===== src/rtl/famiclone_probe_if.sv =====
// Console-side PPU probe lines and detector status, bundled for the famiclone probe.
// master = stimulus/console side, slave = the detector itself.
interface famiclone_probe_if;
  logic       ppu_rd_in;
  logic       ppu_a13;
  logic       ppu_not_a13;
  logic [1:0] force_mode;
  logic       init_finished;
  logic       decided;
  logic       new_dendy;
  logic       ground_ciram_ce;
  logic       ground_not_a13;
  logic [1:0] state;

  modport master (
    output ppu_rd_in, ppu_a13, ppu_not_a13, force_mode,
    input  init_finished, decided, new_dendy, ground_ciram_ce, ground_not_a13, state
  );

  modport slave (
    input  ppu_rd_in, ppu_a13, ppu_not_a13, force_mode,
    output init_finished, decided, new_dendy, ground_ciram_ce, ground_not_a13, state
  );
endinterface


===== src/rtl/famiclone_probe.sv =====
// Power-on console classifier: grounds CIRAM /CE and /A13 for a fixed hold time,
// then votes on PPU reads at both A13 levels to tell classic consoles from new famiclones.
module famiclone_probe #(
  parameter int HOLD_CYCLES  = 15,
  parameter int SAMPLES      = 3,
  parameter int MISMATCH_MIN = 2,
  parameter int TIMEOUT      = 65535,
  parameter int SYNC_STAGES  = 2
) (
  input  logic m2,
  input  logic rst_n,
  famiclone_probe_if.slave bus
);

  localparam int HOLD_W = $clog2(HOLD_CYCLES) + 1;
  localparam int SMP_W  = $clog2(SAMPLES) + 1;
  localparam int MIS_W  = $clog2(2 * SAMPLES) + 1;
  localparam int TO_W   = $clog2(TIMEOUT) + 1;

  localparam logic [HOLD_W-1:0] HOLD_LAST = HOLD_W'(HOLD_CYCLES - 1);
  localparam logic [SMP_W-1:0]  SMP_FULL  = SMP_W'(SAMPLES);
  localparam logic [TO_W-1:0]   TO_LAST   = TO_W'(TIMEOUT - 1);
  localparam logic [31:0]       MIS_THR   = 32'(MISMATCH_MIN);

  // Synchroniser reset levels: bit0 = /RD (idle high), bit1 = A13, bit2 = /A13.
  localparam logic [2:0] SYNC_INIT = 3'b001;

  typedef enum logic [1:0] {
    ST_HOLD    = 2'b00,
    ST_PROBE   = 2'b01,
    ST_DECIDED = 2'b10
  } state_t;

  logic [2:0] async_in;
  logic [2:0] synced;
  logic       rd_s;
  logic       a13_s;
  logic       na13_s;

  assign async_in = {bus.ppu_not_a13, bus.ppu_a13, bus.ppu_rd_in};

  genvar gi;
  generate
    for (gi = 0; gi < 3; gi++) begin : g_sync
      logic [SYNC_STAGES-1:0] chain_q;

      always_ff @(posedge m2 or negedge rst_n) begin
        if (!rst_n) begin
          chain_q <= {SYNC_STAGES{SYNC_INIT[gi]}};
        end else begin
          chain_q <= {chain_q[SYNC_STAGES-2:0], async_in[gi]};
        end
      end

      assign synced[gi] = chain_q[SYNC_STAGES-1];
    end
  endgenerate

  assign rd_s   = synced[0];
  assign a13_s  = synced[1];
  assign na13_s = synced[2];

  state_t              state_q, state_d;
  logic [HOLD_W-1:0]   hold_cnt_q, hold_cnt_d;
  logic [SMP_W-1:0]    lo_cnt_q, lo_cnt_d;
  logic [SMP_W-1:0]    hi_cnt_q, hi_cnt_d;
  logic [MIS_W-1:0]    mis_cnt_q, mis_cnt_d;
  logic [TO_W-1:0]     to_cnt_q, to_cnt_d;
  logic                init_q, init_d;
  logic                decided_q, decided_d;
  logic                new_dendy_q, new_dendy_d;
  logic                ground_q, ground_d;
  logic                rd_prev_q;
  logic                a13_prev_q;

  logic sample_valid;
  logic levels_full;
  logic mis_enough;
  logic sample_mismatch;

  // A read counts only once /RD has been low for two cycles with A13 steady,
  // which rejects single-cycle /RD glitches and address transitions.
  assign sample_valid    = !rd_s && !rd_prev_q && (a13_s == a13_prev_q);
  assign sample_mismatch = (a13_s == na13_s);
  assign levels_full     = (lo_cnt_q == SMP_FULL) && (hi_cnt_q == SMP_FULL);
  assign mis_enough      = (32'(mis_cnt_q) >= MIS_THR);

  always_comb begin
    state_d     = state_q;
    hold_cnt_d  = hold_cnt_q;
    lo_cnt_d    = lo_cnt_q;
    hi_cnt_d    = hi_cnt_q;
    mis_cnt_d   = mis_cnt_q;
    to_cnt_d    = to_cnt_q;
    init_d      = init_q;
    decided_d   = decided_q;
    new_dendy_d = new_dendy_q;
    ground_d    = ground_q;

    case (state_q)
      ST_HOLD: begin
        hold_cnt_d = hold_cnt_q + HOLD_W'(1);
        if (hold_cnt_q == HOLD_LAST) begin
          init_d   = 1'b1;
          ground_d = 1'b0;
          if ((bus.force_mode == 2'b01) || (bus.force_mode == 2'b10)) begin
            state_d     = ST_DECIDED;
            decided_d   = 1'b1;
            new_dendy_d = bus.force_mode[1];
          end else begin
            state_d = ST_PROBE;
          end
        end
      end

      ST_PROBE: begin
        // A completed vote takes priority over a coincident timeout.
        if (levels_full) begin
          state_d     = ST_DECIDED;
          decided_d   = 1'b1;
          new_dendy_d = mis_enough;
        end else if (to_cnt_q == TO_LAST) begin
          state_d     = ST_DECIDED;
          decided_d   = 1'b1;
          new_dendy_d = 1'b0;
        end else begin
          to_cnt_d = to_cnt_q + TO_W'(1);
          if (sample_valid) begin
            if (a13_s) begin
              if (hi_cnt_q != SMP_FULL) begin
                hi_cnt_d = hi_cnt_q + SMP_W'(1);
                if (sample_mismatch) mis_cnt_d = mis_cnt_q + MIS_W'(1);
              end
            end else begin
              if (lo_cnt_q != SMP_FULL) begin
                lo_cnt_d = lo_cnt_q + SMP_W'(1);
                if (sample_mismatch) mis_cnt_d = mis_cnt_q + MIS_W'(1);
              end
            end
          end
        end
      end

      ST_DECIDED: begin
      end

      default: begin
        state_d = ST_HOLD;
      end
    endcase
  end

  always_ff @(posedge m2 or negedge rst_n) begin
    if (!rst_n) begin
      state_q     <= ST_HOLD;
      hold_cnt_q  <= '0;
      lo_cnt_q    <= '0;
      hi_cnt_q    <= '0;
      mis_cnt_q   <= '0;
      to_cnt_q    <= '0;
      init_q      <= 1'b0;
      decided_q   <= 1'b0;
      new_dendy_q <= 1'b0;
      ground_q    <= 1'b1;
      rd_prev_q   <= 1'b1;
      a13_prev_q  <= 1'b0;
    end else begin
      state_q     <= state_d;
      hold_cnt_q  <= hold_cnt_d;
      lo_cnt_q    <= lo_cnt_d;
      hi_cnt_q    <= hi_cnt_d;
      mis_cnt_q   <= mis_cnt_d;
      to_cnt_q    <= to_cnt_d;
      init_q      <= init_d;
      decided_q   <= decided_d;
      new_dendy_q <= new_dendy_d;
      ground_q    <= ground_d;
      rd_prev_q   <= rd_s;
      a13_prev_q  <= a13_s;
    end
  end

  assign bus.init_finished   = init_q;
  assign bus.decided         = decided_q;
  assign bus.new_dendy       = new_dendy_q;
  assign bus.ground_ciram_ce = ground_q;
  assign bus.ground_not_a13  = ground_q;
  assign bus.state           = state_q;

endmodule


===== src/flat_wrapper.sv =====
// flat-port wrapper written by rule: the top's interface ports become plain ports
module famiclone_probe_flat 
#(
  parameter int HOLD_CYCLES  = 15,
  parameter int SAMPLES      = 3,
  parameter int MISMATCH_MIN = 2,
  parameter int TIMEOUT      = 65535,
  parameter int SYNC_STAGES  = 2
)
  (m2, rst_n, bus_ppu_rd_in, bus_ppu_a13, bus_ppu_not_a13, bus_force_mode, bus_init_finished, bus_decided, bus_new_dendy, bus_ground_ciram_ce, bus_ground_not_a13, bus_state);
  famiclone_probe_if bus_i ();
  input  logic m2;
  input  logic rst_n;
  input wire logic [$bits(bus_i.ppu_rd_in)-1:0] bus_ppu_rd_in;
  input wire logic [$bits(bus_i.ppu_a13)-1:0] bus_ppu_a13;
  input wire logic [$bits(bus_i.ppu_not_a13)-1:0] bus_ppu_not_a13;
  input wire logic [$bits(bus_i.force_mode)-1:0] bus_force_mode;
  output wire logic [$bits(bus_i.init_finished)-1:0] bus_init_finished;
  output wire logic [$bits(bus_i.decided)-1:0] bus_decided;
  output wire logic [$bits(bus_i.new_dendy)-1:0] bus_new_dendy;
  output wire logic [$bits(bus_i.ground_ciram_ce)-1:0] bus_ground_ciram_ce;
  output wire logic [$bits(bus_i.ground_not_a13)-1:0] bus_ground_not_a13;
  output wire logic [$bits(bus_i.state)-1:0] bus_state;
  assign bus_i.ppu_rd_in = bus_ppu_rd_in;
  assign bus_i.ppu_a13 = bus_ppu_a13;
  assign bus_i.ppu_not_a13 = bus_ppu_not_a13;
  assign bus_i.force_mode = bus_force_mode;
  assign bus_init_finished = bus_i.init_finished;
  assign bus_decided = bus_i.decided;
  assign bus_new_dendy = bus_i.new_dendy;
  assign bus_ground_ciram_ce = bus_i.ground_ciram_ce;
  assign bus_ground_not_a13 = bus_i.ground_not_a13;
  assign bus_state = bus_i.state;
  famiclone_probe #(.HOLD_CYCLES(HOLD_CYCLES), .SAMPLES(SAMPLES), .MISMATCH_MIN(MISMATCH_MIN), .TIMEOUT(TIMEOUT), .SYNC_STAGES(SYNC_STAGES)) u_core (.m2(m2), .rst_n(rst_n), .bus(bus_i));
endmodule

===== config.mk =====
export PLATFORM = ihp-sg13g2
export DESIGN_NAME = famiclone_probe_flat
export DESIGN_NICKNAME = d
export VERILOG_FILES = /design/src/rtl/famiclone_probe_if.sv /design/src/rtl/famiclone_probe.sv /design/src/flat_wrapper.sv
export SDC_FILE = /design/constraint.sdc
export NUM_CORES = 1
export LEC_CHECK = 0
export ABC_AREA = 1
export BUFFER_PORTS_ARGS = -buffer_cell sg13g2_buf_2
export CORE_ASPECT_RATIO = 1.5
export CORE_MARGIN = 20
export CORE_UTILIZATION = 29
export DETAILED_ROUTE_END_ITERATION = 10
export REMOVE_ABC_BUFFERS = 1
export SYNTH_ARGS = -nofsm -noshare
export SYNTH_HDL_FRONTEND = slang
export SYNTH_SLANG_ARGS = --single-unit
export TNS_END_PERCENT = 30

===== constraint.sdc =====
create_clock -name m2 -period 1.05 [get_ports m2]
set_input_delay 0.0525 -clock m2 [delete_from_list [all_inputs] [get_ports m2]]
set_output_delay 0.0525 -clock m2 [all_outputs]
set_load 0.01 [all_outputs]

## Word level (Yosys, flattened, before mapping)

Cells that the tools add are included.
Widths: inputs -> output; s select.

| word-level totals | value |
|---|---|
| register bits | 46 |
| input port bits | 7 |
| output and inout port bits | 7 |
| word-level logic and storage cells | 76 |

| cells by class | value |
|---|---|
| add/subtract/negate cells | 5 |
| magnitude comparators | 1 |
| eq/ne operators | 16 |
| multiplexer cells | 19 |
| bitwise logic cells | 4 |
| reduce and logical (&&, ||, !) cells | 16 |

Operators with widths:

| kind | count |
|---|---|
| $reduce_and 6->1 | 3 |
| $add 17x1->17 const B | 1 |
| $eq 17x16->1 const B | 1 |
| $mux 4 | 4 |
| $mux 1 | 8 |
| $mux 2 | 4 |
| $add 3x1->3 const B | 2 |
| $eq 3x2->1 const B | 2 |
| $ne 3x2->1 const B | 2 |
| $pmux 2 s3 | 1 |
| $reduce_and 3->1 | 2 |
| $add 5x1->5 const B | 1 |
| $eq 5x4->1 const B | 1 |
| $add 4x1->4 const B | 1 |
| $eq 2x1->1 const B | 2 |
| $eq 2x2->1 const B | 2 |
| $ge 4x2->1 const B | 1 |
| $ne 2x1->1 const B | 2 |
| $not 1->1 | 4 |
| $pmux 1 s2 | 2 |
| $reduce_and 4->1 | 1 |
| $reduce_bool 2->1 | 2 |
| $logic_and 1x1->1 | 3 |
| $ne 3x1->1 const B | 1 |
| 6 further kinds | 8 |

## Depth between registers and ports, before layout

Gate-level depths: netlist of the first run.

| logic depth | value |
|---|---|
| depth in word-level cells | 5 |
| depth in mapped cells | 10 |
| depth with buffers taken out | 10 |

## Least setup slack after synthesis of the first run

No wires, ideal clock.

| timing | value |
|---|---|
| kind | reg2reg |
| from | register u_core.to_cnt_q[0] |
| to | register u_core.to_cnt_q[14] |
| setup time | 118 ps |
| arrival | 896 ps |
| required time | 932 ps |
| setup slack | 36 ps |
| cell stages (with the launch flop) | 9 |
| path buffers | 0 |
| period minus slack after synthesis | 1014 ps |
| path through | dfrbpq_1 -> nand3_1 -> nor2_2 -> inv_2 -> nor2_2 -> nand3_1 -> nor2_2 -> nand2_1 -> nor2b_1 |

| on the way | value |
|---|---|
| longest elaborated chain between the ends | 3 |
| elaborated cells between the ends (all ways) | 4 |
| classes of those cells | add/sub (1); eq/ne (1); bitwise (1); reduce/logical (1) |

Ends and longest elaborated chain:

| what | RTL line | RTL |
|---|---|---|
| start, declared | famiclone_probe.sv:68 | `logic [TO_W-1:0] to_cnt_q, to_cnt_d;` |
| start signal, assigned | famiclone_probe.sv:173 | `to_cnt_q <= to_cnt_d;` |
| parallel branches: the longest is 3 deep, another holds $add 17x1->17 | - |  |

Parallel ways; which one is timed is not known.
A chain may end at the register's enable or synchronous reset.

## Final worst setup path of the first run

| timing | value |
|---|---|
| from | register u_core.to_cnt_q[1] |
| to | register u_core.to_cnt_q[14] |

The elaborated chain is that of the path after synthesis.

==> results by group, run 1 <==
CTS
  • Max Root-Sink Buffers: 2
  • Total CTS buffers: 9
  • TritonCTS clock tree: built
  • Clock insertion delay at the later pin of the skew report: 230 ps
  • Root buffer cell: buf_4
  • Clk slew on worst S/H paths: 50 ps
  • CTS H-tree depth: 3
  • Clock sink total: 46

Finish
  • Fin area: 0.004625 mm^2
  • Core Util, Final: 36.69%
  • Share of cells above drive strength 1: 22.52%
  • Area Growth Syn to Fin: 22.73%
  • Fin nets: 309
  • Post-Layout Cell Count: 302
  • # diodes: 0

Detailed routing
  • Vias per cell: 5.136
  • Avg WL per Cell: 17.64 um
  • Vias: 1551
  • DR iter-0 viols: 37
  • Drt pass-1 iters: 5
  • Final wirelength: 5326 um
  • DRC Markers: 0
  • Antenna viol nets, final: 0

Critical path
  • Critical Path Source Type: flop
  • CP cell instances: nand3_1 -> nor2_2 -> inv_2 -> nor2_2 -> nand3_1 -> nor2_2 -> nand2_1 -> nor2b_1
  • CP Max Fanout: 4
  • Worst EP arrival: 1170 ps
  • Worst path max stage delay: 210 ps
  • CP max stage cell: dfrbpq_2
  • Worst path required time: 1170 ps
  • Most frequent CP cell: nor2_2
  • Crit. End Element: flop
  • Crit Path Class: reg2reg

Yosys
  • Post-Synthesis Cells: 212
  • Syn. warnings: 1
  • Post-Syn Area: 0.003769 mm^2
  • Synth unique cells: 22
  • Average footprint of a synthesized cell: 17.78 um^2
  • Top post-synthesis cells by area: dfrbpq_1 (60%), nand2_1 (7.3%), xnor2_1 (6.5%)
  • Sequential area share after synthesis: 59.80%
  • Top-area cell type share of the netlist area: 59.80%
  • Post-synth top area cell: dfrbpq_1
  • Synthesis-stage register bit count: 46
  • Top FF cell, synth: dfrbpq_1

Floorplanning
  • Core ar.: 0.01261 mm^2
  • Row cnt: 36
  • Die height: 179.6 um
  • I/O Pins: 14
  • Die area: 0.02390 mm^2
  • Tap Cells: 0
  • Initial core utilization: 29.89%
  • Die W: 133.1 um

Power and ir drop
  • Power Total: 3.874 mW
  • Power density over the cells: 837.7 mW/mm^2
  • P_leak: 515.3 nW
  • Peak VDD IR: 5.343 mV

Global route
  • Gr busiest metal: Metal2
  • Metal4 usage: 0%
  • Congestion Overflow GR: 0
  • Metal2 Use GR: 8.645%
  • GR Util Metal3: 4.957%
  • All-Layer GR Usage: 3.276%
  • First-pass GRT wire length: 8524 um
  • Vias in the first global route: 1548
  • Largest net degree at the start of global routing: 9
  • Initial antenna violation count: 0

Timing
  • Final Hold Viols: 0
  • RSZ-0062 raised after global routing: true
  • Max-fanout violation count: 0
  • Slew Limit Fails: 0
  • Final worst path period share: 99.70%
  • Fin crit period: 1047 ps
  • Peak Freq: 0.9553 GHz
  • Fin Clk Skew: 6.448 ps
  • Max_slew headroom: 94.77%
  • Worst Max-Slew Pin Slew: 131.1 ps
  • Endpoints failing setup: 0
  • Post-Route Setup TNS: 0 ps

Outcome
  • Status: finished clean

Placed design
  • Port Buffer Count: 13
  • Routability Congestion: 0.4820
  • Placed Cells: 274
  • Post-DP HPWL: 4043 um
  • Placed Area: 0.004269 mm^2

Job
  • Max Cap Viol: 0

Worst hold path
  • Hold Path Class: in2async
[what timing repair did]
| item | in CTS | in global routing |
|---|---|---|
| setup buffers | 4 | 10 |
| gates resized for setup | 2 | 19 |
| endpoints found under the hold margin | 3 | 0 |
| pin swaps | 4 | 15 |
| endpoints found under the setup margin | 9 | 30 |
| hold buffers | 3 | 0 |
[final cells by class]
| type | instances | area, um^2 |
|---|---|---|
| Fill cell | 818 | 7982 |
| Sequential cell | 46 | 2263 |
| Multi-Input combinational cell | 146 | 1446 |
| Timing Repair Buffer | 81 | 673.1 |
| Clock buffer | 9 | 130.6 |
| Inverter | 18 | 101.6 |
| Clock inverter | 2 | 10.89 |
[cell usage in the layout, fill, tap and decap left out, drive strengths merged]
cell type    count
a21oi            8
and2             2
and3             1
buf             87
dfrbpq          46
dlygate4sd3      3
inv             20
nand2           45
nand2b           6
nand3           11
nand4            2
nor2            23
nor2b           10
nor3             3
o21ai           11
xnor2           17
xor2             7
[per-stage QoR]
stage                     setup WS (ps)  hold WS [ps]
after floorplan                  -4.545         84.73
after global placement          -0.8387         143.8
after detailed placement         -14.13         143.7
after CTS                        -7.856         46.05
after global routing             -106.5         32.85
final                             3.193         47.74
[metal layers]
metal | wire [um] | vias to the layer above | share of wire, %
Metal4 | 31 | 0 | 0.58
Metal3 | 2152 | 14 | 40
Metal2 | 3142 | 648 | 59
Metal1 | - | 889 | -
Metal5 | 0 | - | 0
[power breakdown]
group / switching, mW / internal (mW) / total (mW)
Combinational: 0.201 / 0.224 / 0.425
Clock: 0.367 / 0.320 / 0.688
Sequential: 0.104 / 2.66 / 2.76
[sequential cells by signal, summed over array words and instances, names as in the netlist, 2 cells and up]
| register | flops |
|---|---|
| u_core.to_cnt_q | 17 |
| u_core.hold_cnt_q | 5 |
| u_core.mis_cnt_q | 4 |
| u_core.lo_cnt_q | 3 |
| u_core.hi_cnt_q | 3 |
| u_core.g_sync.chain_q | 6 |
| u_core.bus.state | 2 |
[Yosys cell counts (3+ instances only)]
| cell | count |
|---|---|
| o21ai_1 | 11 |
| nand2b_1 | 6 |
| nand2_2 | 7 |
| nand3_1 | 11 |
| nor3_1 | 3 |
| nor2_2 | 6 |
| nand2_1 | 38 |
| nor2_1 | 17 |
| dfrbpq_1 | 46 |
| a21oi_1 | 7 |
| xor2_1 | 7 |
| nor2b_1 | 8 |
| inv_1 | 17 |
| xnor2_1 | 17 |
[critical path, delay by kind of cell, from the launching register on]
family                 cells  cell delay [ps]
flip-flops                 1              210
AND/OR/NAND/NOR            7              690
buffers and inverters      1               50
[kinds of logic after synthesis]
family          after synthesis  share of synthesized area (%)
xor+xnor                     24                          9.244
compound gates               19                          4.718
flops                        46                          59.80
buf+inv                      20                          3.081
simple gates                103                          23.16
[final timing paths]
check / slack [ps] / cells past startpoint / to / startpoint
setup / recovery: 3 / 8 / u_core.to_cnt_q[14] / u_core.to_cnt_q[1]
hold / removal: 50 / 1 / u_core.g_sync[0].chain_q[0] / rst_n
setup reg to reg: 3 / 8 / u_core.to_cnt_q[14] / u_core.to_cnt_q[1]
hold reg to reg: 200 / 0 / u_core.g_sync[2].chain_q[1] / u_core.g_sync[2].chain_q[0]
max in group asynchronous: 630 / 3 / u_core.bus.state[0] / rst_n
min in group m2: 100 / 4 / u_core.bus.state[0] / bus_force_mode[0]
No activity file was read; power rests on OpenSTA's default activity.
==> run 2: changes to the inputs <==
Settings changed: PLACE_DENSITY set to 0.53.
==> run 2 against run 1 <==
The flow now finishes with violations (setup timing); via count grew 2.0%; maximum frequency is 2.0% lower; non-clock buffer count is 12 higher; worst hold slack improved by 6.8 ps; power increased by 0.82%; wire length up 9.8%; die area stayed put; clock skew fell by 2.7 ps; largest cell class unchanged; highest routed layer unchanged.
==> results by group, run 2 (synthesis gave the netlist of run 1 again) <==
Global route
  • All-Layer GR Usage: 3.728% (+0.45 points)
  • First-pass GRT wire length: 9684 um (+14%)
  • Initial antenna violation count: 0 (unchanged)
  • Vias in the first global route: 1656 (+7.0%)
  • Largest net degree at the start of global routing: 9 (unchanged)
  • Congestion Overflow GR: 0 (unchanged)

Finish
  • Max FFs per register: 17 (unchanged)
  • # diodes: 0 (unchanged)
  • Commonest non-fill, non-tap cells in the layout: buf_1 (68), dfrbpq_1 (41), nand2_1 (29)
  • Fin nets: 321 (+3.9%)
  • Biggest register: u_core.to_cnt_q
  • Commonest non-fill, non-tap cell in the layout: buf_1
  • Area Growth Syn to Fin: 25.47%
  • Largest regs: u_core.to_cnt_q: 17 flops, u_core.g_sync.chain_q: 6 flops, u_core.hold_cnt_q: 5 flops
  • Reg area: 0.002263 mm^2 (unchanged)
  • Multi-input logic area: 0.001466 mm^2 (+1.4%)
  • Share of cells above drive strength 1: 23.57% (+1.1 points)
  • Filler cells: 823 (+0.61%)

Power and ir drop
  • Power density over the cells: 826.2 mW/mm^2 (-1.4%)
  • P_int: 3.213 mW (+0.33%)
  • Peak VDD IR: 3.757 mV (-30%)
  • Switch share: 17.74% (+0.41 points)
  • Clk pwr share: 18.0% (+0.3 points)
  • Seq pwr share: 70.4% (-0.9 points)
  • Comb pwr share: 11.6% (+0.6 points)
  • Power Total: 3.906 mW (+0.82%)
  • P_leak: 509.3 nW (-1.1%)
  • NetSw: 0.6931 mW (+3.2%)

Critical path
  • Crit Path Class: reg2reg
  • Worst R2R Start: u_core.to_cnt_q[5]
  • Worst path required time: 1160 ps (about the same)
  • CP max stage cell: dfrbpq_2
  • Crit. End Element: flop
  • CP top delay family: simple AND/OR/NAND/NOR gates
  • Worst path bufs/invs: 1 (unchanged)
  • CP cell instances: nand2_2 -> nor2_2 -> nand2b_1 -> nor2_2 -> nand3_1 -> buf_4 -> nor2_2 -> nand3_1 -> nand2_1
  • Worst R2R End: u_core.to_cnt_q[13]
  • CP Max Fanout: 4 (unchanged)
  • Most frequent CP cell: nor2_2
  • R2R setup slack: -20 ps (-20 ps)
  • FF-to-FF path depth: 9 (+1)
  • Worst path max stage delay: 200 ps (about the same)
  • Critical Path Source Type: flop
  • Worst EP arrival: 1180 ps (about the same)

Outcome
  • Status: finished with violations
  • Failing checks: setup timing

Floorplanning
  • Row cnt: 36 (unchanged)
  • Tap Cells: 0 (unchanged)
  • Core ar.: 0.01261 mm^2 (unchanged)
  • I/O Pins: 14 (unchanged)
  • Die area: 0.02390 mm^2 (unchanged)
  • Die W: 133.1 um (unchanged)
  • Die height: 179.6 um (unchanged)
  • Initial core utilization: 29.89% (unchanged)

CTS
  • CTS H-tree depth: 3 (unchanged)
  • Clock sink total: 46 (unchanged)
  • Total CTS buffers: 9 (unchanged)
  • TritonCTS clock tree: built
  • Clock insertion delay at the later pin of the skew report: 230 ps (about the same)
  • Max Root-Sink Buffers: 2 (unchanged)
  • Clk slew on worst S/H paths: 50 ps (about the same)
  • Root buffer cell: buf_4

Placed design
  • Port Buffer Count: 13 (unchanged)
  • Post-DP HPWL: 4299 um (+6.3%)
  • Routability Congestion: 0.4757 (-1.3%)

Timing
  • Worst Max-Slew Pin Slew: 203.5 ps (+72.44 ps)
  • Hold Slack: 54.59 ps (+6.845 ps)
  • Peak Freq: 0.9364 GHz (-2.0%)
  • Final worst path period share: 101.7% (+2.0 points)
  • Max-fanout violation count: 0 (unchanged)
  • Fin Clk Skew: 3.787 ps (-2.661 ps)
  • Fin crit period: 1068 ps (+21.16 ps)
  • RSZ-0062 raised after global routing: true
  • Max_slew headroom: 91.88% (-2.9 points)
  • Final Hold Viols: 0 (unchanged)
  • Slew Limit Fails: 0 (unchanged)
  • Endpoints failing setup: 6 (+6)
  • Worst Setup Slack, final: -17.96 ps (-21.16 ps)

Detailed routing
  • Vias per cell: 5.038 (-1.9%)
  • Antenna viol nets, final: 0 (unchanged)
  • Avg WL per Cell: 18.62 um (+5.6%)
  • DRC Markers: 0 (unchanged)
  • Vias: 1582 (+2.0%)
  • DR iter-0 viols: 43 (+16%)
  • Drt pass-1 iters: 4 (-1)
  • Final wirelength: 5848 um (+9.8%)

Job
  • Max Cap Viol: 0 (unchanged)

Worst hold path
  • Hold Path Class: in2async
-- run 2: cell types whose count changed in the layout (fill, tap and decap cells not counted), sizes merged --
cell	before	now
buf	87	99
-- run 2: area by class of cell --
type	instances	share of cell area, %
Multi-Input combinational cell	146	31.01
Clock inverter	2	0.2302
Clock buffer	9	2.763
Timing Repair Buffer	93	15.92
Inverter	18	2.226
Sequential cell	46	47.85
-- run 2: worst max-delay path by stage --
stage                     endpoint           startpoint  cells past startpoint  slack, ps
2_1_floorplan  u_core.mis_cnt_q[0]  u_core.bus.state[0]                      8         -5
3_3_place_gp   u_core.mis_cnt_q[2]  u_core.bus.state[0]                      8        -30
3_5_place_dp   u_core.mis_cnt_q[1]   u_core.hi_cnt_q[2]                      9        -50
4_1_cts         u_core.to_cnt_q[5]   u_core.lo_cnt_q[2]                      8        -20
5_1_grt         u_core.to_cnt_q[7]   u_core.to_cnt_q[5]                     10       -130
6_report       u_core.to_cnt_q[13]   u_core.to_cnt_q[5]                      9        -20
-- run 2: per-stage QoR --
step	utilization [%]	setup slack, ps	cells	setup TNS [ps]	instance area, um^2
2_1_floorplan	-	-4.545	210	-11.31	3752
3_3_place_gp	34.33	-29.99	283	-138.1	4327
3_5_place_dp	34.33	-50.15	283	-308.4	4327
4_1_cts	36.72	-21.42	308	-77.95	4629
5_1_grt	37.51	-127.3	314	-2640	4728
6_report	37.51	-17.96	314	-69.83	4728
-- run 2: what timing repair did --
action	4_1_cts	5_1_grt
setup buffers	11	6
hold buffers	3	0
endpoints found under the setup margin	16	32
pin swaps	9	15
cloned	0	0
resized for setup	11	17
hold endpoints to repair	3	0
-- run 2: power by group through the flow --
stage                     clock network [mW]  registers, mW  logic, mW
after floorplan                            0           2.78      0.223
after global placement                     0           2.77      0.413
after detailed placement                   0           2.77      0.414
after CTS                              0.743           2.74      0.429
after global routing                   0.805           2.76      0.506
final                                  0.704           2.75      0.454
-- run 2: layer usage --
metal,track usage [%],wire length (um)
Metal2,10.99,3662
Metal5,0,0
Metal3,4.793,2121
Metal4,0,64
==> run 3: changes to the inputs <==
Settings changed: CORE_MARGIN 20 to 25, PLACE_DENSITY 0.53 to 0.51.
Clock period 1.05 ns to 1.4 ns, I/O delays scaled along.
==> run 3 against run 2 <==
The flow now finishes without violations; final cell count decreased by 21%; register-to-register slack improved by 190 ps; clock-buffer cell count unchanged; clock skew increased by 0.96 ps; flip-flop and latch count unchanged; combinational power decreased by 42%; utilization decreased by 4.3 points; critical path depth decreased by 1; maximum frequency decreased by 13%; power decreased by 27%; critical path type unchanged; critical endpoint is now u_core.to_cnt_q[2]; largest cell class unchanged.
==> results by group, run 3 (synthesis gave the netlist of run 1 again) <==
Timing
  • Slew Limit Fails: 0 (unchanged)
  • Final worst path period share: 87.51% (-14 points)
  • Fin crit period: 1225 ps (+157.2 ps)
  • RSZ-0062 raised after global routing: false
  • Post-Route Setup TNS: 0 ps (+69.83 ps)
  • Peak Freq: 0.8163 GHz (-13%)
  • Max-fanout violation count: 0 (unchanged)
  • Worst Setup Slack, final: 174.9 ps (+192.8 ps)
  • Worst Max-Slew Pin Slew: 236.4 ps (+32.86 ps)
  • Final Hold Viols: 0 (unchanged)
  • Endpoints failing setup: 0 (-6)
  • Max_slew headroom: 90.57% (-1.3 points)
  • Fin Clk Skew: 4.747 ps (+0.9598 ps)

Critical path
  • R2R setup slack: 170 ps (+190 ps)
  • Crit Path Class: reg2reg
  • Crit. End Element: flop
  • Worst path required time: 1520 ps (+360 ps)
  • Worst EP arrival: 1340 ps (+160 ps)
  • Critical Path Source Type: flop
  • CP Max Fanout: 8 (+4)

Placed design
  • Worst slack, placed: 148.7 ps (+198.8 ps)
  • Port Buffer Count: 13 (unchanged)
  • Post-DP HPWL: 3804 um (-12%)
  • Routability Congestion: 0.4985 (+4.8%)

Finish
  • Area Growth Syn to Fin: 10.40%
  • Reg area: 0.002253 mm^2 (-0.40%)
  • # diodes: 0 (unchanged)
  • Biggest register: u_core.to_cnt_q
  • Commonest non-fill, non-tap cells in the layout: dfrbpq_1 (46), nand2_1 (38), inv_1 (19)
  • Fin nets: 256 (-20%)
  • Max FFs per register: 17 (unchanged)
  • Filler cells: 820 (-0.36%)
  • Multi-input logic area: 0.001399 mm^2 (-4.6%)
  • Commonest non-fill, non-tap cell in the layout: dfrbpq_1
  • Largest regs: u_core.to_cnt_q: 17 flops, u_core.g_sync.chain_q: 6 flops, u_core.hold_cnt_q: 5 flops
  • Share of cells above drive strength 1: 16.47% (-7.1 points)

Detailed routing
  • Metal4 wire length: 34 um (-47%)
  • Drt pass-1 iters: 3 (-1)
  • Vias: 1373 (-13%)
  • Vias per cell: 5.514 (+9.4%)
  • DR iter-0 viols: 58 (+35%)
  • Final wirelength: 5019 um (-14%)
  • Top Metal Used: Metal4
  • Wl on Metal2: 2862 um (-22%)
  • DRC Markers: 0 (unchanged)
  • Avg WL per Cell: 20.16 um (+8.2%)
  • Metal3 wire length: 2122 um (about the same)
  • Antenna viol nets, final: 0 (unchanged)

CTS
  • Hold_buf cts: 3 (unchanged)
  • Total CTS buffers: 9 (unchanged)
  • Root buffer cell: buf_4
  • TritonCTS clock tree: built
  • Clk slew on worst S/H paths: 40 ps (about the same)
  • CTS H-tree depth: 3 (unchanged)
  • Clock sink total: 46 (unchanged)
  • Max Root-Sink Buffers: 2 (unchanged)
  • Clock insertion delay at the later pin of the skew report: 240 ps (about the same)
  • Post-CTS setup buffer count: 0 (-11)
  • Post-CTS sizing: 0 (-11)

Global route
  • First-pass GRT wire length: 8308 um (-14%)
  • Largest net degree at the start of global routing: 9 (unchanged)
  • Vias in the first global route: 1438 (-13%)
  • Congestion Overflow GR: 0 (unchanged)
  • All-Layer GR Usage: 2.855% (-0.87 points)
  • Initial antenna violation count: 0 (unchanged)

Floorplanning
  • Die height: 189.6 um (+5.6%)
  • Die W: 143.1 um (+7.5%)
  • I/O Pins: 14 (unchanged)
  • Initial core utilization: 30.05% (+0.16 points)
  • Row cnt: 36 (unchanged)
  • Core ar.: 0.01254 mm^2 (-0.52%)
  • Tap Cells: 0 (unchanged)
  • Die area: 0.02713 mm^2 (+14%)

Power and ir drop
  • P_int: 2.367 mW (-26%)
  • Clk pwr share: 18.2% (+0.2 points)
  • Power density over the cells: 685.3 mW/mm^2 (-17%)
  • Power Total: 2.851 mW (-27%)
  • P_leak: 538.7 nW (+5.8%)
  • NetSw: 0.4837 mW (-30%)
  • Comb pwr share: 9.3% (-2.3 points)
  • Seq pwr share: 72.5% (+2.1 points)
  • Peak VDD IR: 4.380 mV (+17%)
  • Switch share: 16.96% (-0.78 points)

Worst hold path
  • Hold Path Class: in2reg

Outcome
  • Status: finished clean

Job
  • Max Cap Viol: 0 (unchanged)
==> run 3: changes by cell type in the layout (fill, tap and decap cells not counted), sizes merged <==
cell / change
dlygate4sd3: +1
buf: -66
==> run 3: power by group through the flow <==
stage / Clock [mW] / Sequential, mW / Combinational, mW
final: 0.518 / 2.07 / 0.265
after CTS: 0.544 / 2.07 / 0.270
after detailed placement: 0 / 2.09 / 0.261
after global routing: 0.592 / 2.08 / 0.302
after global placement: 0 / 2.09 / 0.262
after floorplan: 0 / 2.08 / 0.168
==> run 3: metrics by stage <==
step	util (%)	instances	hold slack (ps)	cell area [um^2]
final	33.17	249	86.28	4160
after global placement	31.52	234	161.0	3954
after CTS	33.04	248	21.27	4144
after detailed placement	31.52	234	162.8	3954
after floorplan	-	210	102.2	3752
after global routing	33.17	249	78.56	4160
==> run 3: path summary, 6_finish.rpt <==
path,start,depth (start not counted),to
hold / removal,bus_force_mode[0],4,u_core.bus.state[0]
setup / recovery,u_core.lo_cnt_q[0],8,u_core.to_cnt_q[2]
min in group asynchronous,rst_n,2,u_core.lo_cnt_q[0]
setup reg to reg,u_core.lo_cnt_q[0],8,u_core.to_cnt_q[2]
max in group asynchronous,rst_n,4,u_core.to_cnt_q[15]
hold reg to reg,u_core.g_sync[2].chain_q[0],0,u_core.g_sync[2].chain_q[1]
==> run 3: final cells by class <==
type / count / area share, %
Clock inverter: 2 / 0.2617
Multi-Input combinational cell: 146 / 33.62
Clock buffer: 9 / 3.140
Sequential cell: 46 / 54.16
Inverter: 18 / 2.399
Timing Repair Buffer: 28 / 6.411
==> run 3: worst max-delay path, cell delays in order, from the launching register on <==
cell and delay (ps):
dfrbpq_1 230, nand3_1 140, o21ai_1 210, inv_1 90, nand2_2 100, buf_2 150, nor2b_1 70, a21oi_1 70
nor2_1 40
==> run 3: metal layers <==
| metal | GRT usage [%] | vias to the layer above |
|---|---|---|
| Metal1 | - | 780 |
| Metal2 | 7.412 | 585 |
| Metal3 | 4.307 | 8 |
| Metal4 | 0 | 0 |
| Metal5 | 0 | - |
